$ cat config.mk
export PLATFORM = ihp-sg13g2
export DESIGN_NAME = sram_arbiter
export DESIGN_NICKNAME = d
export VERILOG_FILES = /design/src/rtl/sram_arb_pkg.sv /design/src/rtl/rr_arbiter.sv /design/src/rtl/sram_arbiter.sv
export SDC_FILE = /design/constraint.sdc
export NUM_CORES = 1
export LEC_CHECK = 0
export BUFFER_PORTS_ARGS = -buffer_cell sg13g2_buf_2
export CORE_ASPECT_RATIO = 1.25
export CORE_MARGIN = 22
export CORE_UTILIZATION = 45
export DETAILED_ROUTE_END_ITERATION = 8
export PLACE_DENSITY = 0.76
export RECOVER_POWER = 25
export REMOVE_ABC_BUFFERS = 1
export SLEW_MARGIN = 5
export SYNTH_ARGS = -nofsm -noshare
export SYNTH_HDL_FRONTEND = slang
export SYNTH_SLANG_ARGS = --single-unit
$ cat constraint.sdc
create_clock -name clk -period 2.97 [get_ports clk]
set_clock_uncertainty 0.2 [all_clocks]
set_input_delay 0.1485 -clock clk [delete_from_list [all_inputs] [get_ports clk]]
set_output_delay 0.1485 -clock clk [all_outputs]
set_load 0.02 [all_outputs]
$ cat src/rtl/sram_arb_pkg.sv
// Shared types and defaults for the SRAM request-port arbiter.
package sram_arb_pkg;

    typedef enum logic [1:0] {
        IDLE  = 2'd0,
        ISSUE = 2'd1,
        BUSY  = 2'd2,
        DONE  = 2'd3
    } state_e;

    localparam int DEF_NUM_PORTS   = 2;
    localparam int DEF_ADDR_W      = 15;
    localparam int DEF_DATA_W      = 16;
    localparam int DEF_TIMEOUT_CYC = 255;

endpackage

$ cat src/rtl/rr_arbiter.sv
// Combinational round-robin pick: the first requester strictly after last_grant,
// wrapping to the lowest requester when nothing above it is asking.
module rr_arbiter #(
    parameter int N     = 2,
    parameter int IDX_W = 1
) (
    input  logic [N-1:0]     req_i,
    input  logic [IDX_W-1:0] last_grant_i,
    output logic             grant_valid_o,
    output logic [IDX_W-1:0] grant_o
);

    logic [N-1:0] mask;
    logic [N-1:0] masked;

    always_comb begin
        mask = '0;
        for (int i = 0; i < N; i++) begin
            mask[i] = (IDX_W'(i) > last_grant_i);
        end
        masked        = req_i & mask;
        grant_valid_o = |req_i;
        grant_o       = '0;
        // Descending scan so the lowest set index is the one left standing.
        for (int i = N - 1; i >= 0; i--) begin
            if (|masked) begin
                if (masked[i]) grant_o = IDX_W'(i);
            end else if (req_i[i]) begin
                grant_o = IDX_W'(i);
            end
        end
    end

endmodule

$ cat src/rtl/sram_arbiter.sv
// Shares one SRAM controller request port between NUM_PORTS requesters, one
// outstanding single-word access at a time, with a watchdog abort.
//
//   state | meaning
//   IDLE  | waiting for a request while the controller reports ready
//   ISSUE | one-cycle read/write request pulse to the controller
//   BUSY  | waiting for ready to drop and return; watchdog running
//   DONE  | done/err pulse to the winner, round-robin pointer advances
module sram_arbiter
    import sram_arb_pkg::*;
#(
    parameter int NUM_PORTS   = DEF_NUM_PORTS,
    parameter int ADDR_W      = DEF_ADDR_W,
    parameter int DATA_W      = DEF_DATA_W,
    parameter int TIMEOUT_CYC = DEF_TIMEOUT_CYC
) (
    input  logic                        clk,
    input  logic                        rst,
    input  logic [NUM_PORTS-1:0]        port_req,
    input  logic [NUM_PORTS-1:0]        port_we,
    input  logic [NUM_PORTS*ADDR_W-1:0] port_addr,
    input  logic [NUM_PORTS*DATA_W-1:0] port_wdata,
    output logic [NUM_PORTS-1:0]        port_ack,
    output logic [NUM_PORTS-1:0]        port_done,
    output logic                        port_err,
    output logic [DATA_W-1:0]           port_rdata,
    output logic                        mem_read_req,
    output logic                        mem_write_req,
    output logic [ADDR_W-1:0]           mem_addr,
    output logic [DATA_W-1:0]           mem_wdata,
    input  logic [DATA_W-1:0]           mem_read_data,
    input  logic                        mem_ready,
    output logic                        busy
);

    localparam int IDX_W = (NUM_PORTS > 1) ? $clog2(NUM_PORTS) : 1;
    localparam int WD_W  = $clog2(TIMEOUT_CYC + 1);
    localparam logic [WD_W-1:0] WD_LIMIT = WD_W'(TIMEOUT_CYC);

    state_e           state_q;
    logic [IDX_W-1:0] last_grant_q;
    logic [IDX_W-1:0] win_q;
    logic             we_q;
    logic             seen_low_q;
    logic [WD_W-1:0]  wd_q;
    logic [WD_W-1:0]  wd_d;
    logic             grant_valid;
    logic [IDX_W-1:0] grant_idx;

    rr_arbiter #(
        .N     (NUM_PORTS),
        .IDX_W (IDX_W)
    ) u_rr (
        .req_i         (port_req),
        .last_grant_i  (last_grant_q),
        .grant_valid_o (grant_valid),
        .grant_o       (grant_idx)
    );

    assign wd_d = (wd_q == WD_LIMIT) ? wd_q : wd_q + 1'b1;

    always_ff @(posedge clk or posedge rst) begin
        if (rst) begin
            state_q       <= IDLE;
            last_grant_q  <= IDX_W'(NUM_PORTS - 1);
            win_q         <= '0;
            we_q          <= 1'b0;
            seen_low_q    <= 1'b0;
            wd_q          <= '0;
            port_ack      <= '0;
            port_done     <= '0;
            port_err      <= 1'b0;
            port_rdata    <= '0;
            mem_read_req  <= 1'b0;
            mem_write_req <= 1'b0;
            mem_addr      <= '0;
            mem_wdata     <= '0;
            busy          <= 1'b0;
        end else begin
            port_ack      <= '0;
            port_done     <= '0;
            port_err      <= 1'b0;
            mem_read_req  <= 1'b0;
            mem_write_req <= 1'b0;
            case (state_q)
                IDLE: begin
                    if (grant_valid && mem_ready) begin
                        win_q               <= grant_idx;
                        we_q                <= port_we[grant_idx];
                        mem_addr            <= port_addr[int'(grant_idx)*ADDR_W +: ADDR_W];
                        mem_wdata           <= port_wdata[int'(grant_idx)*DATA_W +: DATA_W];
                        port_ack[grant_idx] <= 1'b1;
                        // Request pulse is registered here so it is on the pins during ISSUE.
                        mem_read_req        <= ~port_we[grant_idx];
                        mem_write_req       <= port_we[grant_idx];
                        busy                <= 1'b1;
                        state_q             <= ISSUE;
                    end
                end
                ISSUE: begin
                    seen_low_q <= 1'b0;
                    state_q    <= BUSY;
                end
                BUSY: begin
                    wd_q <= wd_d;
                    if (!mem_ready) seen_low_q <= 1'b1;
                    if (seen_low_q && mem_ready) begin
                        if (!we_q) port_rdata <= mem_read_data;
                        port_done[win_q] <= 1'b1;
                        state_q          <= DONE;
                    end else if (wd_d == WD_LIMIT) begin
                        port_err         <= 1'b1;
                        port_done[win_q] <= 1'b1;
                        state_q          <= DONE;
                    end
                end
                DONE: begin
                    last_grant_q <= win_q;
                    wd_q         <= '0;
                    busy         <= 1'b0;
                    state_q      <= IDLE;
                end
                default: state_q <= IDLE;
            endcase
        end
    end

endmodule

Word level (Yosys, flattened, before mapping). Index checks and enable logic that the tools add are counted.

Shift operators: 2. Magnitude comparators: 5. Equality and inequality tests: 8. $add $sub $neg: 1. Bitwise operators: 3. Multiplexer cells: 34. Reductions and logical operators: 15. Multipliers: 1.

Operators by type and width (count): $shiftx A32 B6 Y16 (1); $shiftx A30 B6 Y15 (1); $mux W1 (19); $eq A8 B8 Y1 const B (2); $mux W2 (8); $pmux W8 S2 (1); $add A8 B1 Y8 const B (1); $mux W8 (1); $pmux W2 S4 (1); $reduce_and A2 Y1 (4); $reduce_bool A2 Y1 (3); $mul A1 B4 Y5 const B (1); $eq A2 B2 Y1 const B (2); $logic_and A1 B1 Y1 (4); $lt A1 B2 Y1 const B (2); $ne A2 B2 Y1 const B (2); $pmux W1 S2 (2); $reduce_or A2 Y1 (2); $ne A3 B3 Y1 const B (1); $reduce_and A3 Y1 (1); $and A2 B2 Y2 (1); $demux W1 S1 (2); $eq A2 B1 Y1 const B (1); $ge A1 B1 Y1 const B (2); other kinds (3) (4).

Output and inout port bits: 55. Register bits after elaboration: 69. Word-level logic and storage cells: 84. Bits of input ports: 85.

Logic depth before layout (Yosys ltp). Gate-level depths: netlist of run 1.

Word-level depth: 12. Depth in mapped cells: 6. Mapped depth without buffers: 4.

Cells and area by module. A second synthesis of run 1 with hierarchy kept.

Cell total of the unflattened synthesis: 300. Area, all modules: 5591.9 um^2.

By module, submodules not included: sram_arbiter (instances 1, area an instance 5568.3 um^2, cells an instance 297, seq. area each 3380.2 um^2); rr_arbiter (instances 1, area an instance 23.6 um^2, cells an instance 3, seq. area each 0.0 um^2).

Worst setup path before layout of run 1. Ideal clock, no wire load.

Kind: register to register. Start: register state_q[1]. End: register port_rdata[10]. Data arrival time: 0.876 ns. Cell stages (with the launch flop): 6. Clock period less this slack: 1.198 ns. Library setup time: 0.122 ns. Data required time: 2.648 ns. Buffers on the path: 2. Setup slack: 1.772 ns. Cells stage by stage: dfrbpq_1 buf_8 nand2b_2 nor3_2 buf_8 mux2_1.

Cells in the longest elaborated chain, start to end: 2.

Ends and longest elaborated chain: from (decl) (line sram_arbiter.sv:40) `state_e state_q;`; from (signal assigned) (line sram_arbiter.sv:64) `state_q <= IDLE;`; from (signal assigned) (line sram_arbiter.sv:97) `state_q <= ISSUE;`; from (signal assigned) (line sram_arbiter.sv:102) `state_q <= BUSY;`; $eq A2 B2 Y1 (line sram_arbiter.sv:85) `case (state_q)`; $reduce_and A3 Y1 (no line); to (signal assigned) (line sram_arbiter.sv:108) `if (!we_q) port_rdata <= mem_read_data;`; to (decl) (line sram_arbiter.sv:26) `output logic [DATA_W-1:0] port_rdata,`.

No other way between the ends. A chain may end at the register's enable or synchronous reset.

Worst setup path in the final report of run 1.
Start: register last_grant_q. End: register mem_wdata[11].

Cells in the longest elaborated chain, start to end: 7. Elaborated cells on any way between the ends: 9. Classes of those cells: 1 x order compare; 1 x shift; 5 x mux; 1 x bitwise; 1 x reduce/logical.

Ends and longest elaborated chain: from (decl) (line sram_arbiter.sv:41) `logic [IDX_W-1:0] last_grant_q;`; from (signal assigned) (line sram_arbiter.sv:65) `last_grant_q <= IDX_W'(NUM_PORTS - 1);`; from (signal assigned) (line sram_arbiter.sv:118) `last_grant_q <= win_q;`; $gt A1 B1 Y1 * (line rr_arbiter.sv:19) `mask[i] = (IDX_W'(i) > last_grant_i);`; $and A2 B2 Y2 * (line rr_arbiter.sv:21) `masked = req_i & mask;`; $mux W1 / $reduce_or A2 Y1 (equally long branches) (line rr_arbiter.sv:27, rr_arbiter.sv:26); $mux W1 (line rr_arbiter.sv:26) `if (|masked) begin`; $mux W1 (on tied branches) (line rr_arbiter.sv:28, rr_arbiter.sv:27); $mux W1 * (line rr_arbiter.sv:26); $shiftx A32 B6 Y16 * (line sram_arbiter.sv:91) `mem_wdata <= port_wdata[int'(grant_idx)*DATA_W +: DATA_W];`; to (signal assigned) (line sram_arbiter.sv:91); to (decl) (line sram_arbiter.sv:30) `output logic [DATA_W-1:0] mem_wdata,`.

Every way passes the cells marked *; elsewhere a longest branch is shown, timed or not.

==> run_results.csv, run 1 <==
group,metric,value,unit
status,outcome,"finished, violations left",
status,violations,"max-fanout violations",
sta,max_slew_margin,84.8,%
sta,hold_viol_final,0,
drt,metal3_length,5060,µm
sta,fmax,0.498,GHz
drt,drc,0,
placed_design,gp_congestion,0.579,
synthesis,yosysWarnings,1,
drt,num_vias,2584,
floorplan,start_util,46.6,%
critical_path,crit_required,2.98,ns
floorplan,die_area,24300,µm²
clock_tree,clkTransAtPathRegs,0.03,ns
global_routing,grt_antenna_before_repair,0,
synthesis,synthTopCellsByCount,"mux2_1, dfrbpq_1, o21ai_1",
drt,wirelength,14000,µm
layout,n_antenna_cell,0,
power,p_leak,296,nW
floorplan,num_io_pins,140,
sta,fin_crit,2.01,ns
drt,vias_per_cell,5.22,
floorplan,row_count,32,
sta,final.setup.tns,0,ns
synthesis,ys.flop_type,"dfrbpq_1",
synthesis,avgSynthCellArea,24.3,µm²
synthesis,synth_top_area_cell,"dfrbpq_1",
power,power.density,432,nW/µm²
drt,antenna_left,0,
floorplan,die_x,144,µm
drt,firstDrtPassIters,4,
global_routing,gr-usage-all-layers,8.17,%
floorplan,nWellTaps,0,
synthesis,synth_cells,231,
drt,route.metal4.wl,199,µm
critical_path,crit_slowest_cell,"dlygate4sd3_1",
layout,drive_gt1_share,26.1,%
critical_path,crit_path_max_incr_delay,0.38,ns
layout,fin_area,8690,µm²
power,irDropWorstVdd,4350,µV
clock_tree,clk_latency,0.33,ns
critical_path,cp.buffers_inverters,3,
clock_tree,cts_setup_buffers,0,
floorplan,die_h,169,µm
global_routing,grt_pass1_wl,20800,µm
critical_path,worstSetupStartpointType,"register",
critical_path,worst_setup_path_end_kind,"register",
placed_design,post-dp-hpwl,9880,µm
critical_path,path_cells,"o21ai_1, buf_1, buf_1, mux2_1, dlygate4sd3_1, mux2_1",
critical_path,worstPathMaxFanout,8,
placed_design,placed_cell_area,6900,µm²
synthesis,ys_top_cells_by_area,"dfrbpq_1, mux2_1, o21ai_1",
sta,slew_violations,0,
clock_tree,cts_tree,"done",
hold_path,min_path_cells,4,
sta,setup_violations,0,
synthesis,yosysMostFrequentCell,"mux2_1",
drt,wl_per_cell,28.3,µm
synthesis,yosys.area.top_type_share,60.3,%
hold_path,worstHoldPathType,"in -> reg",
clock_tree,ctsLongestPathBuffers,2,
layout,finish.net_count,571,
global_routing,grt_pass1_vias,2763,
sta,worst_pin_slew,0.380,ns
synthesis,ys_seq_area_share,60.3,%
layout,area_growth,55.1,%
clock_tree,cts.sinks,69,
critical_path,crit_cells,6,
critical_path,critPathTopFamily,"buffers and inverters",
synthesis,syn_area,5600,µm²
critical_path,criticalPathCategory,"reg -> reg",
clock_tree,htreeDepth,4,
drt,metal2_length,8730,µm
critical_path,rr_worst_depth,6,
sta,drv_fanout,1,
clock_tree,root_buffer,"buf_4",
synthesis,yosysUniqueCellTypes,25,
drt,drtIter0Drc,95,
global_routing,grt-ovfl-total,0,
global_routing,grt_max_degree,17,
critical_path,cp.arrival,2.02,ns
flow_run,max_cap_violations,0,
clock_tree,cts_buffers,17,
sta,post-route-period-util,67.7,%
floorplan,core,12000,µm²
placed_design,io_buffers,139,
synthesis,ys_ff_latch,69,
sta,rsz0062_at_grt,"false",
==> timing repair <==
item	CTS	global route
hold buffers	85	0
endpoints found under the hold margin	62	0
gates resized for setup	0	0
==> worst min-delay path, cell delays in order <==
cell,delay [ns]
buf_2,0.06
inv_1,0.03
o21ai_1,0.18
and2_1,0.13
==> cells by family after synthesis <==
| logic type | synth area share [%] |
|---|---|
| compound gates | 4.60 |
| simple gates | 5.63 |
| flops | 60.3 |
| xor+xnor | 0.259 |
| buf+inv | 3.27 |
| mux | 25.9 |
==> flip-flops by register name, indices dropped and copies added (netlist names), 2 cells and up <==
register    flops
mem_addr       15
mem_wdata      16
port_ack        2
port_done       2
port_rdata     16
state_q         2
wd_q            8
==> layout make-up <==
type	instances	area, µm²
Sequential cell	69	3380
Fill cell	502	3330
Clock inverter	11	59.9
Timing Repair Buffer	248	2770
Multi-Input combinational cell	141	2040
Inverter	9	49.0
Clock buffer	17	392
==> where the power goes <==
group	internal [mW]	switching (mW)	total, mW
combinational	0.592	0.539	1.13
sequential	1.81	0.145	1.96
clock	0.416	0.250	0.666
total	2.82	0.934	3.75
==> path summary, 6_finish.rpt <==
| check | to | start | slack (ns) |
|---|---|---|---|
| max reg2reg | mem_wdata[11]$_DFFE_PP0P_ | last_grant_q$_DFFE_PP1P_ | 0.96 |
| min in group asynchronous | port_rdata[13]$_DFFE_PP0P_ | rst | 0.34 |
| max in group asynchronous | mem_addr[11]$_DFFE_PP0P_ | rst | 1.71 |
| min | port_ack[0]$_DFF_PP0_ | port_req[0] | 0.06 |
| max | mem_wdata[11]$_DFFE_PP0P_ | last_grant_q$_DFFE_PP1P_ | 0.96 |
| min reg2reg | last_grant_q$_DFFE_PP1P_ | last_grant_q$_DFFE_PP1P_ | 0.11 |
==> placed cells by master, fill, tap and decap left out, drive strengths merged <==
master / n
or3: 2
mux2: 80
inv: 20
buf: 180
nand2b: 2
nor2b: 2
nand4: 1
and4: 1
nor2: 4
and2: 5
a22oi: 1
a21oi: 8
nand3: 3
dfrbpq: 69
xor2: 1
nor3: 6
o21ai: 12
dlygate4sd3: 85
or2: 1
a21o: 4
nand2: 7
a221oi: 1
==> stage by stage <==
step	power, mW	hold slack, ns	utilization [%]	setup slack, ns	instances
floorplan	2.61	0.0636	-	0.390	219
global placement	2.98	0.0918	57.4	1.24	382
detailed placement	3.00	0.0967	57.4	1.22	382
CTS	3.80	0.0636	72.8	0.937	495
global route	3.92	0.0634	72.3	0.836	495
finish	3.75	0.0596	72.3	0.960	495
==> layer usage <==
layer	global-route usage [%]	vias up	share of wire [%]
Metal1	-	1394	-
Metal2	23.7	1152	62
Metal3	10.5	38	36
Metal4	0	0	1.4
Metal5	0	-	0
Note: power is estimated with default switching activity, not from simulation.
==> run 2: changes to the inputs <==
--- a/config.mk
+++ b/config.mk
@@ -8,9 +8,9 @@
 export BUFFER_PORTS_ARGS = -buffer_cell sg13g2_buf_2
 export CORE_ASPECT_RATIO = 1.25
 export CORE_MARGIN = 22
-export CORE_UTILIZATION = 45
+export CORE_UTILIZATION = 44
 export DETAILED_ROUTE_END_ITERATION = 8
-export PLACE_DENSITY = 0.76
+export PLACE_DENSITY = 0.77
 export RECOVER_POWER = 25
 export REMOVE_ABC_BUFFERS = 1
 export SLEW_MARGIN = 5
==> constraint.sdc (replaced) <==
create_clock -name clk -period 1.7 [get_ports clk]
set_clock_uncertainty 0.2 [all_clocks]
set_input_delay 0.085 -clock clk [delete_from_list [all_inputs] [get_ports clk]]
set_output_delay 0.085 -clock clk [all_outputs]
set_load 0.02 [all_outputs]
==> run 2 against run 1 <==
Cell count increased by 2.4%. Critical endpoint is now mem_addr[2]$_DFFE_PP0P_. Power up 74%. The flow still finishes with violations (max-fanout violations). Clock-buffer cell count stayed put. Sequential share of layout area fell by 0.57 points. Wire length rose by 2.7%. Critical path depth increased by 3. Via count rose by 3.3%.
==> run_results.csv, run 2 (synthesis gave the netlist of run 1 again) <==
group,metric,value,unit
status,outcome,"finished, violations left",
status,violations,"max-fanout violations",
drt,drc,0,
hold_path,worstHoldPathType,"reg -> reg",
power,p_int,4.92,mW
layout,finish.net_count,583,
floorplan,die_h,170,µm
layout,layout_common_cells,"buf_2, dlygate4sd3_1, mux2_1",
drt,metal2_length,8570,µm
drt,wl_per_cell,28.4,µm
power,clkPwrFrac,17.8,%
drt,metal3_length,5470,µm
global_routing,grt_pass1_wl,21100,µm
layout,n_antenna_cell,0,
layout,postLayoutCoreUtil,70.1,%
floorplan,row_count,33,
critical_path,critPathTopFamily,"buffers and inverters",
critical_path,criticalPathCategory,"in -> reg",
flow_run,max_cap_violations,0,
sta,fin_crit,1.64,ns
power,power.density,740,nW/µm²
critical_path,crit_slowest_cell,"dlygate4sd3_1",
global_routing,grt_pass1_vias,2777,
clock_tree,clkTransAtPathRegs,0.03,ns
drt,route.metal4.wl,335,µm
power,p_leak,321,nW
layout,fin_area,8820,µm²
global_routing,grt-ovfl-total,0,
power,p_seq_share,52.4,%
clock_tree,cts.sinks,69,
drt,num_vias,2669,
sta,worst_pin_slew,0.295,ns
floorplan,die_x,145,µm
layout,ff_latch_area,3380,µm²
sta,post-route-period-util,96.5,%
clock_tree,root_buffer,"buf_4",
clock_tree,htreeDepth,4,
sta,max_slew_margin,88.2,%
critical_path,path_cells,"dlygate4sd3_1, buf_2, inv_1, o21ai_1, buf_4, buf_4, mux2_1, dlygate4sd3_1, mux2_1",
global_routing,gr-usage-all-layers,8.11,%
placed_design,placed_cell_area,6970,µm²
drt,vias_per_cell,5.26,
floorplan,core,12600,µm²
clock_tree,clk_latency,0.33,ns
placed_design,gp_congestion,0.581,
sta,holdWs,0.100,ns
clock_tree,cts_tree,"done",
critical_path,cp.arrival,1.65,ns
floorplan,start_util,44.6,%
critical_path,crit_required,1.71,ns
layout,reg_top3,"mem_wdata (16), port_rdata (16), mem_addr (15)",
critical_path,worstPathMaxFanout,7,
floorplan,die_area,24700,µm²
drt,firstDrtPassIters,4,
clock_tree,ctsLongestPathBuffers,2,
drt,wirelength,14400,µm
layout,multiInputGateArea,2040,µm²
floorplan,nWellTaps,0,
sta,hold_viol_final,0,
layout,drive_gt1_share,25.8,%
placed_design,post-dp-hpwl,9870,µm
drt,drtIter0Drc,133,
power,p_switching,1.61,mW
clock_tree,cts_buffers,17,
power,irDropWorstVdd,6970,µV
sta,setup_violations,0,
drt,antenna_left,0,
sta,slew_violations,0,
global_routing,grt_max_degree,17,
critical_path,crit_path_max_incr_delay,0.39,ns
sta,drv_fanout,1,
layout,final_common_cell,"buf_2",
critical_path,worstSetupStartpointType,"primary input",
sta,fmax,0.610,GHz
layout,area_growth,57.4,%
power,p_total,6.53,mW
placed_design,dp_slack,0.301,ns
placed_design,io_buffers,139,
power,comb_power_share,29.8,%
floorplan,num_io_pins,140,
sta,rsz0062_at_grt,"false",
power,switching_share,24.7,%
critical_path,worst_setup_path_end_kind,"register",
global_routing,grt_antenna_before_repair,0,
layout,fill_cells,542,
critical_path,cp.buffers_inverters,6,
sta,setup_slack,0.0598,ns
-- run 2: cell count changes in the layout (fill, tap and decap cells not counted), sizes merged --
cell         delta
buf             +9
dlygate4sd3     +3
-- run 2: repair_timing --
action	CTS	global route
resized for setup	0	2
setup buffers	0	2
setup endpoints to repair	0	7
hold buffers	88	0
endpoints found under the hold margin	61	0
-- run 2: per-layer routing --
layer	up-vias	track usage, %	share of wire, %
Metal5	-	0	0.042
Metal4	2	0.153	2.3
Metal3	43	11.1	38
Metal2	1207	22.8	60
Metal1	1417	-	-
-- run 2: worst paths after layout --
path	startpoint	slack [ns]	endpoint	depth (start not counted)
min in group asynchronous	rst	0.31	mem_wdata[11]$_DFFE_PP0P_	3
worst min register to register	last_grant_q$_DFFE_PP1P_	0.10	last_grant_q$_DFFE_PP1P_	2
worst min-delay path	last_grant_q$_DFFE_PP1P_	0.10	last_grant_q$_DFFE_PP1P_	2
worst max-delay path	port_req[0]	0.06	mem_addr[2]$_DFFE_PP0P_	9
worst max register to register	last_grant_q$_DFFE_PP1P_	0.09	mem_addr[2]$_DFFE_PP0P_	6
max in group asynchronous	rst	0.58	port_ack[1]$_DFF_PP0_	5
-- run 2: final cells by class --
cell class,count,area share [%]
Clock buffer,17,4.44
Timing Repair Buffer,260,32.9
Sequential cell,69,38.3
Clock inverter,11,0.679
Inverter,9,0.555
Multi-Input combinational cell,141,23.1
-- run 2: metrics by stage --
step / setup TNS (ns) / cells
6_report: 0 / 507
5_1_grt: 0 / 507
4_1_cts: 0 / 505
3_5_place_dp: 0 / 389
3_3_place_gp: 0 / 389
2_1_floorplan: -30.68 / 219
-- run 2: worst reg2reg max path, stage by stage (launching register included) --
cell	delay [ns]
dfrbpq_1	0.18
o21ai_1	0.15
buf_4	0.17
buf_4	0.13
mux2_1	0.17
dlygate4sd3_1	0.39
mux2_1	0.11
-- run 2: power by group through the flow --
stage               combinational [mW]  clock (mW)  sequential (mW)
floorplan                        0.809           0             3.75
global route                      2.10        1.26             3.48
CTS                               2.01        1.19             3.42
detailed placement                1.81           0             3.44
global placement                  1.78           0             3.42
finish                            1.95        1.16             3.42
==> run 3: changes to the inputs <==
--- a/config.mk
+++ b/config.mk
@@ -11,7 +11,6 @@
 export CORE_UTILIZATION = 44
 export DETAILED_ROUTE_END_ITERATION = 8
 export PLACE_DENSITY = 0.77
-export RECOVER_POWER = 25
 export REMOVE_ABC_BUFFERS = 1
 export SLEW_MARGIN = 5
 export SYNTH_ARGS = -nofsm -noshare
==> run 3 against run 2 <==
The run still ends with max-fanout violations unresolved. Die area did not move. Register-to-register slack barely moved. Utilization rose by 0.49 points. Wire length rose by 0.38%. Power rose by 1.0%. Setup slack improved by 0.0039 ns. Sequential cell count did not move. Global-route usage did not move. First-iteration DRC count rose by 3.8%. Sequential share of layout area fell by 0.27 points. Non-clock buffer count did not move.
==> run_results.csv, run 3 (synthesis gave the netlist of run 1 again) <==
group,metric,value,unit
sta,rsz0062_at_grt,"false",
clock_tree,cts_buffers,17,
critical_path,worst_setup_path_end_kind,"register",
floorplan,die_area,24700,µm²
placed_design,io_buffers,139,
critical_path,worstSetupStartpointType,"primary input",
global_routing,grt_pass1_vias,2777,
critical_path,rr_worst_depth,6,
clock_tree,cts_tree,"done",
hold_path,min_path_cells,2,
critical_path,rrSetupSlack,0.10,ns
sta,setup_slack,0.0636,ns
power,comb_power_share,30.5,%
drt,drtIter0Drc,138,
power,clkPwrFrac,17.6,%
sta,fin_crit,1.64,ns
drt,antenna_left,0,
floorplan,row_count,33,
critical_path,worstPathMaxFanout,7,
clock_tree,clk_latency,0.33,ns
sta,worst_pin_slew,0.295,ns
power,p_int,4.98,mW
layout,finish.net_count,583,
sta,slew_violations,0,
global_routing,grt_antenna_before_repair,0,
placed_design,gp_congestion,0.581,
placed_design,dp_slack,0.301,ns
drt,wl_per_cell,28.5,µm
layout,drive_gt1_share,32.5,%
sta,drv_fanout,1,
clock_tree,ctsLongestPathBuffers,2,
layout,layout_common_cells,"buf_2, dlygate4sd3_1, mux2_1",
status,outcome,"finished, violations left",
power,p_seq_share,51.9,%
hold_path,worstHoldPathType,"reg -> reg",
power,p_total,6.60,mW
hold_path,min_from,"last_grant_q$_DFFE_PP1P_",
sta,final.setup.tns,0,ns
sta,hold_viol_final,0,
clock_tree,clkTransAtPathRegs,0.03,ns
power,irDropWorstVdd,6970,µV
power,switching_share,24.4,%
status,violations,"max-fanout violations",
clock_tree,root_buffer,"buf_4",
layout,area_growth,58.5,%
floorplan,num_io_pins,140,
floorplan,core,12600,µm²
sta,setup_violations,0,
drt,num_vias,2664,
clock_tree,cts.sinks,69,
drt,firstDrtPassIters,4,
hold_path,min_to,"last_grant_q$_DFFE_PP1P_",
critical_path,crit_required,1.71,ns
global_routing,grt_pass1_wl,21100,µm
critical_path,criticalPathCategory,"in -> reg",
drt,drc,0,
layout,n_antenna_cell,0,
global_routing,grt-ovfl-total,0,
critical_path,cp.arrival,1.65,ns
drt,wirelength,14400,µm
floorplan,start_util,44.6,%
power,power.density,743,nW/µm²
layout,final_common_cell,"buf_2",
layout,reg_top3,"mem_wdata (16), port_rdata (16), mem_addr (15)",
floorplan,die_x,145,µm
sta,fmax,0.611,GHz
floorplan,nWellTaps,0,
floorplan,die_h,170,µm
global_routing,gr-usage-all-layers,8.11,%
critical_path,worstReg2RegStart,"last_grant_q$_DFFE_PP1P_",
global_routing,grt_max_degree,17,
flow_run,max_cap_violations,0,
placed_design,post-dp-hpwl,9870,µm
power,p_switching,1.61,mW
critical_path,r2r-end,"mem_addr[2]$_DFFE_PP0P_",
sta,post-route-period-util,96.3,%
clock_tree,htreeDepth,4,
sta,max_slew_margin,88.2,%
drt,vias_per_cell,5.25,
power,p_leak,323,nW
==> run 3: timing repair <==
item,CTS,global route
hold buffers,88,0
resized for setup,0,2
setup buffers,0,2
hold endpoints to repair,61,0
endpoints found under the setup margin,0,7
==> run 3: worst max-delay path by stage <==
stage                                      start                       end  slack, ns
after detailed placement               mem_ready  mem_wdata[1]$_DFFE_PP0P_       0.30
final                                port_req[0]   mem_addr[2]$_DFFE_PP0P_       0.06
after CTS                            port_req[0]  mem_addr[12]$_DFFE_PP0P_       0.01
after global routing                 port_req[0]  mem_wdata[4]$_DFFE_PP0P_      0.009
after global placement                 mem_ready   mem_addr[4]$_DFFE_PP0P_       0.32
after floorplan           state_q[1]$_DFFE_PP0P_   mem_addr[0]$_DFFE_PP0P_      -0.88
==> run 3: critical path, stage by stage <==
cell and delay (ns):
dlygate4sd3_1 0.35, buf_2 0.08, inv_1 0.03, o21ai_1 0.13, buf_4 0.16, buf_4 0.13
mux2_1 0.17, dlygate4sd3_1 0.39, mux2_1 0.11
==> run 3: power by group through the flow <==
| stage | clock network [mW] | logic [mW] | registers, mW |
|---|---|---|---|
| finish | 1.16 | 2.01 | 3.42 |
| global route | 1.26 | 2.17 | 3.48 |
| CTS | 1.19 | 2.01 | 3.42 |
| detailed placement | 0 | 1.81 | 3.44 |
| global placement | 0 | 1.78 | 3.42 |
| floorplan | 0 | 0.809 | 3.75 |
==> run 3: per-layer routing <==
layer	part of all wire [%]	wire length [µm]	GRT usage, %
Metal4	2.0	285	0.153
Metal3	38	5480	11.1
Metal2	60	8660	22.8
Metal5	0.028	4	0
==> run 3: per-stage QoR <==
stage               cells  util, %  cell area [µm²]  hold WS (ns)
global route          507     70.6             8880        0.0837
detailed placement    389     55.4             6970        0.0751
global placement      389     55.4             6970        0.0746
floorplan             219        -             5470        0.0142
CTS                   505     70.4             8860        0.0965
finish                507     70.6             8880        0.0970
==> run 3: final cells by class <==
cell class	count	area, µm²
Fill cell	519	3690
Sequential cell	69	3380
Timing Repair Buffer	260	2960
Multi-Input combinational cell	141	2040
Clock buffer	17	392
Clock inverter	11	59.9
Inverter	9	49.0
